===== config.mk =====
export PLATFORM = asap7
export DESIGN_NAME = counter_ctrl
export DESIGN_NICKNAME = d
export VERILOG_FILES = /design/src/rtl/counter_ctrl_defs.sv /design/src/rtl/ctrl_counter.sv /design/src/rtl/counter_ctrl.sv
export SDC_FILE = /design/constraint.sdc
export NUM_CORES = 1
export LEC_CHECK = 0
export BUFFER_PORTS_ARGS = -buffer_cell BUFx2_ASAP7_75t_R
export CORE_MARGIN = 1
export CORE_UTILIZATION = 45
export CORNER = TC
export DETAILED_ROUTE_END_ITERATION = 10
export PLACE_DENSITY = 0.69
export SLEW_MARGIN = 15
export SYNTH_ARGS = -nofsm -noshare
export SYNTH_HDL_FRONTEND = slang
export SYNTH_SLANG_ARGS = --single-unit

===== constraint.sdc =====
# times in ps, capacitances in fF
create_clock -name clk -period 434 [get_ports clk]
set_input_delay 43.4 -clock clk [delete_from_list [all_inputs] [get_ports clk]]
set_output_delay 43.4 -clock clk [all_outputs]
set_load 2 [all_outputs]

===== src/rtl/counter_ctrl_defs.sv =====
// Shared definitions for the counter controller: FSM state encodings and the
// default counter/period width.
package counter_ctrl_defs;

  typedef enum logic [1:0] {
    IDLE = 2'b00,
    RUN  = 2'b01,
    DONE = 2'b10
  } state_t;

  localparam int DEFAULT_WIDTH = 4;

endpackage


===== src/rtl/ctrl_counter.sv =====
// Counter datapath for counter_ctrl: a synchronous clear that wins over the
// increment enable, with an asynchronous active-low clear-to-zero reset.
module ctrl_counter
  import counter_ctrl_defs::*;
#(
  parameter int WIDTH = DEFAULT_WIDTH
) (
  input  logic             clk,
  input  logic             reset,
  input  logic             clr,
  input  logic             en,
  output logic [WIDTH-1:0] count
);

  logic [WIDTH-1:0] count_q;
  logic [WIDTH-1:0] count_d;

  always_comb begin
    count_d = count_q;
    if (clr) begin
      count_d = '0;
    end else if (en) begin
      count_d = count_q + {{(WIDTH-1){1'b0}}, 1'b1};
    end
  end

  always_ff @(posedge clk or negedge reset) begin
    if (!reset) begin
      count_q <= '0;
    end else begin
      count_q <= count_d;
    end
  end

  assign count = count_q;

endmodule


===== src/rtl/counter_ctrl.sv =====
// One-shot / periodic terminal-count controller: three-state FSM, latched
// period and mode, and the terminal-count comparator around ctrl_counter.
module counter_ctrl
  import counter_ctrl_defs::*;
#(
  parameter int WIDTH = DEFAULT_WIDTH
) (
  input  logic             clk,
  input  logic             reset,
  input  logic             start,
  input  logic             halt,
  input  logic             mode,
  input  logic [WIDTH-1:0] period,
  output logic [WIDTH-1:0] count,
  output logic             busy,
  output logic             tc,
  output logic             done
);

  state_t           state_q;
  state_t           state_d;
  logic [WIDTH-1:0] period_q;
  logic [WIDTH-1:0] period_d;
  logic             mode_q;
  logic             mode_d;
  logic             cnt_clr;
  logic             cnt_en;
  logic             period_nonzero;

  ctrl_counter #(
    .WIDTH (WIDTH)
  ) u_counter (
    .clk   (clk),
    .reset (reset),
    .clr   (cnt_clr),
    .en    (cnt_en),
    .count (count)
  );

  assign period_nonzero = (period != '0);
  assign tc             = (state_q == RUN) && (count == period_q);
  assign busy           = (state_q == RUN);
  assign done           = (state_q == DONE);

  // Halt overrides everything; IDLE and DONE share the start-acceptance rule.
  always_comb begin
    state_d  = state_q;
    period_d = period_q;
    mode_d   = mode_q;
    cnt_clr  = 1'b0;
    cnt_en   = 1'b0;
    if (halt) begin
      state_d = IDLE;
      cnt_clr = 1'b1;
    end else begin
      unique case (state_q)
        RUN: begin
          if (tc) begin
            if (mode_q) begin
              cnt_clr = 1'b1;
            end else begin
              state_d = DONE;
            end
          end else begin
            cnt_en = (count < period_q);
          end
        end
        IDLE, DONE: begin
          if (start) begin
            cnt_clr = 1'b1;
            if (period_nonzero) begin
              state_d  = RUN;
              period_d = period;
              mode_d   = mode;
            end else begin
              state_d = IDLE;
            end
          end else if (state_q == IDLE) begin
            cnt_clr = 1'b1;
          end
        end
        default: begin
          state_d = IDLE;
          cnt_clr = 1'b1;
        end
      endcase
    end
  end

  always_ff @(posedge clk or negedge reset) begin
    if (!reset) begin
      state_q  <= IDLE;
      period_q <= '0;
      mode_q   <= 1'b0;
    end else begin
      state_q  <= state_d;
      period_q <= period_d;
      mode_q   <= mode_d;
    end
  end

endmodule

* After elaboration in Yosys (flattened, before gate mapping)
Cells that the tools add are included.
** Storage, ports and cells
- Register bits after elaboration :: 11
- Input bits :: 9
- Output and inout bits :: 7
- Logic and storage cells :: 37
** Cells by class
- Add/sub/neg operators :: 1
- Magnitude comparators :: 1
- Equality and inequality tests :: 6
- Mux-type cells :: 17
- Bitwise operators :: 1
- Reductions and logical operators :: 7
** Operator list (count)
- 1-bit two-way mux :: 9
- 2-bit two-way mux :: 4
- 4-bit two-way mux :: 2
- 3-bit inequality test, second input constant :: 2
- 4-bit by 1-bit adder with 4-bit output, second input constant :: 1
- 4-bit == test :: 1
- 4-bit < comparator :: 1
- 2-bit case mux with 2 select lines :: 1
- 4-bit AND reduction :: 1
- 4-bit nonzero test :: 1
- 3-bit by 2-bit inequality test with 1-bit output, second input constant :: 1
- 3-bit AND reduction :: 1
- 2-bit by 1-bit == test with 1-bit output, second input constant :: 1
- 2-bit == test, second input constant :: 1
- 2-bit logical NOT :: 1
- 1-bit case mux with 2 select lines :: 1
- 2-bit nonzero test :: 1
- 2-bit OR reduction :: 1
- 1-bit logical AND :: 1
- 1-bit inverter :: 1

* Depth between registers and ports, before layout
Gate-level depths: netlist (run 1).
- Depth after elaboration :: 7
- Gate-level depth with buffers :: 6
- Depth with buffers taken out :: 5

* By module
Synthesis (run 1) repeated with hierarchy kept, for this count alone.
** Unflattened totals
- Cell total of the unflattened synthesis :: 76
- Area, all modules :: 10.498 um^2
** By module, submodules not included
- counter_ctrl :: instances 1, cells each 53, area an instance 7.217 um^2, seq. area each 2.654 um^2
- ctrl_counter :: instances 1, cells each 23, area an instance 3.280 um^2, seq. area each 1.516 um^2

* Worst setup path after synthesis (run 1)
OpenSTA, ideal clock, no wires.
- Path kind :: reg-to-reg
- Start point :: register period_q[3]
- End point :: register u_counter.count_q[0] (netlist: u_counter.count[0])
- Library setup time :: 20.2 ps
- Data arrival time :: 208.5 ps
- Data required time :: 413.8 ps
- Path slack :: 205.3 ps
- Cell stages (with the launch flop) :: 6
- Buffers on the path :: 0
- Clock period less this slack :: 228.7 ps
- Path through :: DFFASRHQNx1 XNOR2x1 AND4x2 AND2x4 AOI211x1 AND3x2
** Between the ends
- Cells in the longest elaborated chain, start to end :: 6
- Elaborated cells on any way between the ends :: 11
- Those cells by class :: order compare (1); eq/ne (1); mux (7); reduce/logical (2)
** RTL lines
- from (decl) :: RTL line counter_ctrl.sv:22 : logic [WIDTH-1:0] period_q;
- from (signal assigned) :: RTL line counter_ctrl.sv:97 : period_q <= period_d;
- 4-bit == test (*) :: RTL line counter_ctrl.sv:41 : assign tc = (state_q == RUN) && (count == period_q);
- 1-bit logical AND (*) :: RTL line counter_ctrl.sv:41
- net tc :: RTL line counter_ctrl.sv:16 : output logic tc,
- 1-bit two-way mux :: RTL line counter_ctrl.sv:58 : if (tc) begin
- 1-bit case mux with 2 select lines or 1-bit two-way mux (tied branches) :: RTL line counter_ctrl.sv:56 : unique case (state_q)
- 1-bit two-way mux :: RTL line counter_ctrl.sv:52 : if (halt) begin
- 4-bit two-way mux or 2-bit nonzero test (tied branches)
- to (signal assigned) :: RTL line ctrl_counter.sv:31 : count_q <= count_d;
- to (decl) :: RTL line ctrl_counter.sv:15 : logic [WIDTH-1:0] count_q;
The timed path passes the listed nets; every way through them passes the cells marked *.
A chain may end at the register's enable or synchronous reset.

* Worst setup path in the final report (run 1)
- Start point :: register period_q[3]
- End point :: output port tc
** Between the ends
- Cells in the longest elaborated chain, start to end :: 2
** RTL lines (RTL line)
- 4-bit == test :: counter_ctrl.sv:41
- 1-bit logical AND :: counter_ctrl.sv:41
- to (decl) :: counter_ctrl.sv:16
No other way between the ends.

==> results.yml, run 1 <==
run_status:
  status: "completed"
logic_synthesis:
  yosysWarnings: 1
  synth_largest_area_cell: "DFFASRHQNx1"
  synthFlopType: "DFFASRHQNx1"
  synth-seq-cells: 11
  yosysMostFrequentCell: "DFFASRHQNx1"
  synth_area_um2: 10.0
  syn_area_per_cell_um2: 0.138
  synth_area_leaders: "DFFASRHQNx1 42%, AO21x1 6.1%, NOR2x1 6.1%, XNOR2x1 5.2%, INVx1 4.4%"
  synth_top_area_share_pct: 41.5
  yosysUniqueCellTypes: 25
  synthTopCellsByCount: "11 x DFFASRHQNx1, 10 x INVx1, 7 x AO21x1, 7 x NOR2x1, 4 x OA21x2"
  synth_cells: 73
  synth_seq_area_share_pct: 41.5
  synthArstFlopShare_pct: 100
cells_and_area:
  final_nets: 111
  area_growth_pct: 28.4
  drive_above_1_share_pct: 35.6
  seqCellArea_um2: 4.17
  stdcell_area_um2: 12.9
  multi_input_area_um2: 5.23
  n_fill_cell: 131
  diodes: 0
route:
  firstDrtPassIters: 3
  drt-total-wl_um: 180
  viasPerCell: 5.41
  vias: 730
  wirelength_m2_um: 64
  dr_wl_m4_um: 16
  drc_errors: 0
  avgRoutedWirePerCell_um: 1.33
  wl_m3_um: 89
  antenna_left: 0
  drt_iter0_drc: 18
die:
  die-area_um2: 45.2
  core-area_um2: 21.6
  num_rows: 17
  die_y_um: 6.72
  die_w_um: 6.72
  initial_utilization_pct: 46.6
  ios: 16
critical_path:
  r2r_slack_ps: 188
  crit_type: "register to primary output"
  critPathCaptureType: "primary output"
  r2r-end: "u_counter.count[2]"
  crit_start: "period_q[3]"
  crit_arrival_ps: 239
  worstPathMaxFanout: 4
  start_kind: "register"
  reg2reg_depth: 5
  required_ps: 391
  timing.rr.start: "period_q[3]"
sta:
  fin_skew_ps: 3.61
  rsz0062_at_grt: "no"
  max_freq_mhz: 3540
  period_share_pct: 65.1
  hold_violations: 0
  slew_violations: 0
  holdWs_ps: 12.6
  worst_slack_ps: 151
  setup_viol_count_final: 0
  period_needed_ps: 283
  tightest_slew_ps: 95.4
  tns_ps: 0
  slew-limit-headroom_pct: 70.2
clock_network:
  cts_tree: "done"
  clockBufferDepth: 2
  root_buffer: "BUFx2"
  insertion_delay_ps: 41
  hold_buffers: 1
  cts_buffers: 3
  path_clk_slew_ps: 23
  cts_setup_buffers: 0
  post_cts_resize_count: 0
  cts_sinks: 11
  htree_num_levels: 1
grt:
  grt_pass1_vias: 757
  grt_overflow_total: 0
  grt_pass1_wl_um: 322
  track_usage_pct: 5.82
  grt_max_degree: 12
placement:
  dp_hpwl_um: 149
  pre_cts_ws_ps: 193
  placed_area_um2: 12.4
  port_buffers: 15
  place_congestion: 0.520
power:
  power_density_mw_per_mm2: 6860
  power_frac_seq_pct: 37.0
  switching_power_w: 0.0000305
  netSwitchingFraction_pct: 34.4
  power.leakage_nw: 8.93
  p_comb_share_pct: 32.2
  internal_power_w: 0.0000581
  pwr-share-clk_pct: 30.8
  vdd_drop_max_mv: 1.67
job:
  cap_violations: 0
min_path:
  min_path_type: "primary input to async pin"
## cells by family (layout without fill, tap and decap cells)
group                  Yosys count  in the layout  synth area share (%)
AO/OA/AOI/OAI                   19             19                  20.6
XOR/XNOR                         4              4                  6.82
buffers and inverters           12             30                  5.95
flip-flops                      11             11                  41.5
other                            1             11                 0.435
AND/OR/NAND/NOR                 26             26                  24.7
## flip-flops by register name, indices dropped and copies added, names as in the netlist
signal,flops
state_q,2
period_q,4
u_counter.count,4
mode_q,1
## cell usage in the layout (no fill, tap or decap)
master and instances:
BUFx2 19, DFFASRHQNx1 11, TIEHIx1 11, INVx1 10
NOR2x1 7, AO21x1 7, OA21x2 4, XNOR2x1 3
OR3x1 3, NAND2x1 3, OA211x2 3, AND3x1 3
AND2x4 2, AND2x2 2, AND3x2 2, AOI21x1 2
XNOR2x2 1, AND4x2 1, AOI211x1 1, AOI22x1 1
OAI22x1 1, OR4x1 1, AND4x1 1, OR2x2 1
BUFx10 1
## per-stage QoR
stage,util [%],total power [W],cells
after global placement,57.5,0.0000613,130
after floorplan,-,0.0000570,83
final,59.8,0.0000886,135
after detailed placement,57.5,0.0000616,130
after global routing,59.8,0.0000922,135
after CTS,59.8,0.0000889,135
## power by group through the flow
| stage | sequential, W | clock (W) | combinational [W] |
|---|---|---|---|
| final | 0.0000327 | 0.0000273 | 0.0000285 |
| after global routing | 0.0000333 | 0.0000289 | 0.0000300 |
| after CTS | 0.0000328 | 0.0000278 | 0.0000284 |
| after detailed placement | 0.0000334 | 0 | 0.0000281 |
| after global placement | 0.0000334 | 0 | 0.0000280 |
| after floorplan | 0.0000327 | 0 | 0.0000243 |
## final cells by class
| type | count | share of cell area (%) |
|---|---|---|
| repair buffers | 16 | 9.04 |
| tie cells | 11 | 3.73 |
| clock buffers | 4 | 3.28 |
| multi-input cells | 49 | 40.6 |
| inverters | 10 | 3.39 |
| well taps | 34 | 7.68 |
| flip-flops and latches | 11 | 32.3 |
## critical path, stage by stage (launching register included)
cell	delay, ps
DFFASRHQNx1	81
XNOR2x1	32
AND4x2	42
AND2x4	22
BUFx2	21
## metal layers
layer	vias to the layer above	GRT usage [%]	share of wire, %
M7	-	0	0
M6	0	0	0
M5	0	2.99	5.0
M4	11	2.53	8.9
M3	37	11.2	49
M2	398	11.9	36
M1	284	-	-
## how the worst max path moves through the flow
stage                               endpoint  slack [ps]  cells after the start
after floorplan           u_counter.count[0]         205                      5
after global placement    u_counter.count[0]         195                      5
after detailed placement  u_counter.count[0]         193                      4
after CTS                                 tc         151                      4
after global routing                      tc         144                      4
final                                     tc         151                      4
Note: power is estimated with default switching activity, not from simulation.
==> run 2: changes to the inputs <==
==> constraint.sdc (replaced) <==
# times in ps, capacitances in fF
create_clock -name clk -period 280 [get_ports clk]
set_input_delay 28 -clock clk [delete_from_list [all_inputs] [get_ports clk]]
set_output_delay 28 -clock clk [all_outputs]
set_load 2 [all_outputs]
==> run 2 against run 1 <==
Compared with the run above:
- combinational power increased by 65%
- via count up 0.82%
- largest cell class unchanged
- highest routed layer unchanged
- first-iteration DRC count shrank 5.6%
- total power grew 57%
- critical endpoint unchanged
==> results.yml, run 2 (synthesis gave the netlist of run 1 again) <==
sta:
  period_needed_ps: 266
  setup_viol_count_final: 0
  period_share_pct: 95.1
  max_freq_mhz: 3750
  hold_violations: 0
  fin_skew_ps: 3.86
  tightest_slew_ps: 93.4
  slew_violations: 0
  worst_slack_ps: 13.6
  slew-limit-headroom_pct: 70.8
  tns_ps: 0
  rsz0062_at_grt: "no"
critical_path:
  start_kind: "register"
  crit_chain: "XNOR2x1, AND4x2, AND2x4, BUFx2"
  cpMaxStageDelayCell: "DFFASRHQNx1"
  reg2reg_depth: 5
  required_ps: 252
  r2r_slack_ps: 37
  crit_arrival_ps: 238
  timing.rr.start: "period_q[2]"
  cp_slowest_stage_delay_ps: 77
  crit_type: "register to primary output"
  critPathCaptureType: "primary output"
  r2r-end: "u_counter.count[1]"
  worstPathMaxFanout: 4
grt:
  grt_overflow_total: 0
  grt_pass1_vias: 728
  track_usage_pct: 5.58
  grt_pass1_wl_um: 306
  grt_max_degree: 12
min_path:
  min_path_type: "primary input to register"
  holdCritStartpoint: "mode"
  hold_end: "mode_q"
  hold_depth: 2
clock_network:
  clockBufferDepth: 2
  htree_num_levels: 1
  root_buffer: "BUFx2"
  cts_tree: "done"
  path_clk_slew_ps: 24
  insertion_delay_ps: 41
  cts_buffers: 3
  post_cts_resize_count: 0
  cts_sinks: 11
cells_and_area:
  final_nets: 115
  final_core_util_pct: 61.3
  stdcell_area_um2: 13.2
  area_growth_pct: 31.5
  drive_above_1_share_pct: 38.1
  layout.cells.most_common_list: "22 x BUFx2, 11 x DFFASRHQNx1, 11 x TIEHIx1"
  diodes: 0
  layout_commonest_cell: "BUFx2"
die:
  num_rows: 17
  core-area_um2: 21.6
  ios: 16
  die-area_um2: 45.2
  die_y_um: 6.72
  initial_utilization_pct: 46.6
  die_w_um: 6.72
placement:
  placed_area_um2: 12.5
  dp_hpwl_um: 139
  pre_cts_ws_ps: 40.7
  port_buffers: 15
  place_congestion: 0.505
route:
  wl_m3_um: 83
  antenna_left: 0
  dr_wl_m4_um: 18
  vias: 736
  drt-total-wl_um: 175
  wirelength_m2_um: 63
  avgRoutedWirePerCell_um: 1.26
  drt_iter0_drc: 17
  top_layer_used: "M5"
  viasPerCell: 5.29
  drc_errors: 0
  firstDrtPassIters: 2
power:
  internal_power_w: 0.0000917
  p_comb_share_pct: 33.8
  switching_power_w: 0.0000475
  power_frac_seq_pct: 35.7
  netSwitchingFraction_pct: 34.1
  pwr-share-clk_pct: 30.5
  vdd_drop_max_mv: 2.76
  power.leakage_nw: 9.25
  power_density_mw_per_mm2: 10500
run_status:
  status: "completed"
job:
  cap_violations: 0
-- run 2: per-stage QoR --
step | hold WS (ps) | total power [W] | instances
floorplan | 6.84 | 0.0000884 | 83
global placement | 32.7 | 0.0000965 | 131
detailed placement | 32.8 | 0.0000966 | 131
CTS | 4.07 | 0.000140 | 139
global route | 2.10 | 0.000144 | 139
finish | 4.11 | 0.000139 | 139
-- run 2: worst max-delay path, delay by kind of cell (launching register included) --
family	cells	cell delay, ps
buffers and inverters	1	20
DFF	1	77
and+or+nand+nor	2	66
xor gates and xnor gates	1	34
-- run 2: timing repair --
item / CTS / global route
hold buffers: 4 / 0
hold endpoints to repair: 12 / 0
setup buffers: 0 / 0
endpoints found under the setup margin: 0 / 0
-- run 2: worst max path at each step --
stage	startpoint	to	slack (ps)	cells after the start
final	u_counter.count[2]	tc	14	4
after global routing	u_counter.count[2]	tc	6	4
after CTS	u_counter.count[2]	tc	13	4
after detailed placement	u_counter.count[2]	u_counter.count[2]	41	5
after global placement	u_counter.count[2]	u_counter.count[2]	42	5
after floorplan	period_q[3]	u_counter.count[0]	51	5
-- run 2: power by group through the flow --
stage	clock network [W]	registers [W]	logic, W
after floorplan	0	0.0000507	0.0000377
after global placement	0	0.0000507	0.0000459
after detailed placement	0	0.0000507	0.0000459
after CTS	0.0000429	0.0000498	0.0000471
after global routing	0.0000446	0.0000503	0.0000495
final	0.0000425	0.0000496	0.0000471
-- run 2: layout make-up --
class,count,area (µm²)
Timing Repair Buffer,20,1.47
Multi-Input combinational cell,49,5.23
Clock buffer,4,0.423
Tap cell,34,0.991
Tie cell,11,0.481
Sequential cell,11,4.17
Inverter,10,0.437
Fill cell,116,8.35
-- run 2: metal layers --
metal | vias up | track usage (%)
M3 | 45 | 10.7
M2 | 388 | 11.2
M7 | - | 0
M1 | 292 | -
M5 | 0 | 3.28
M4 | 11 | 2.33
M6 | 0 | 0
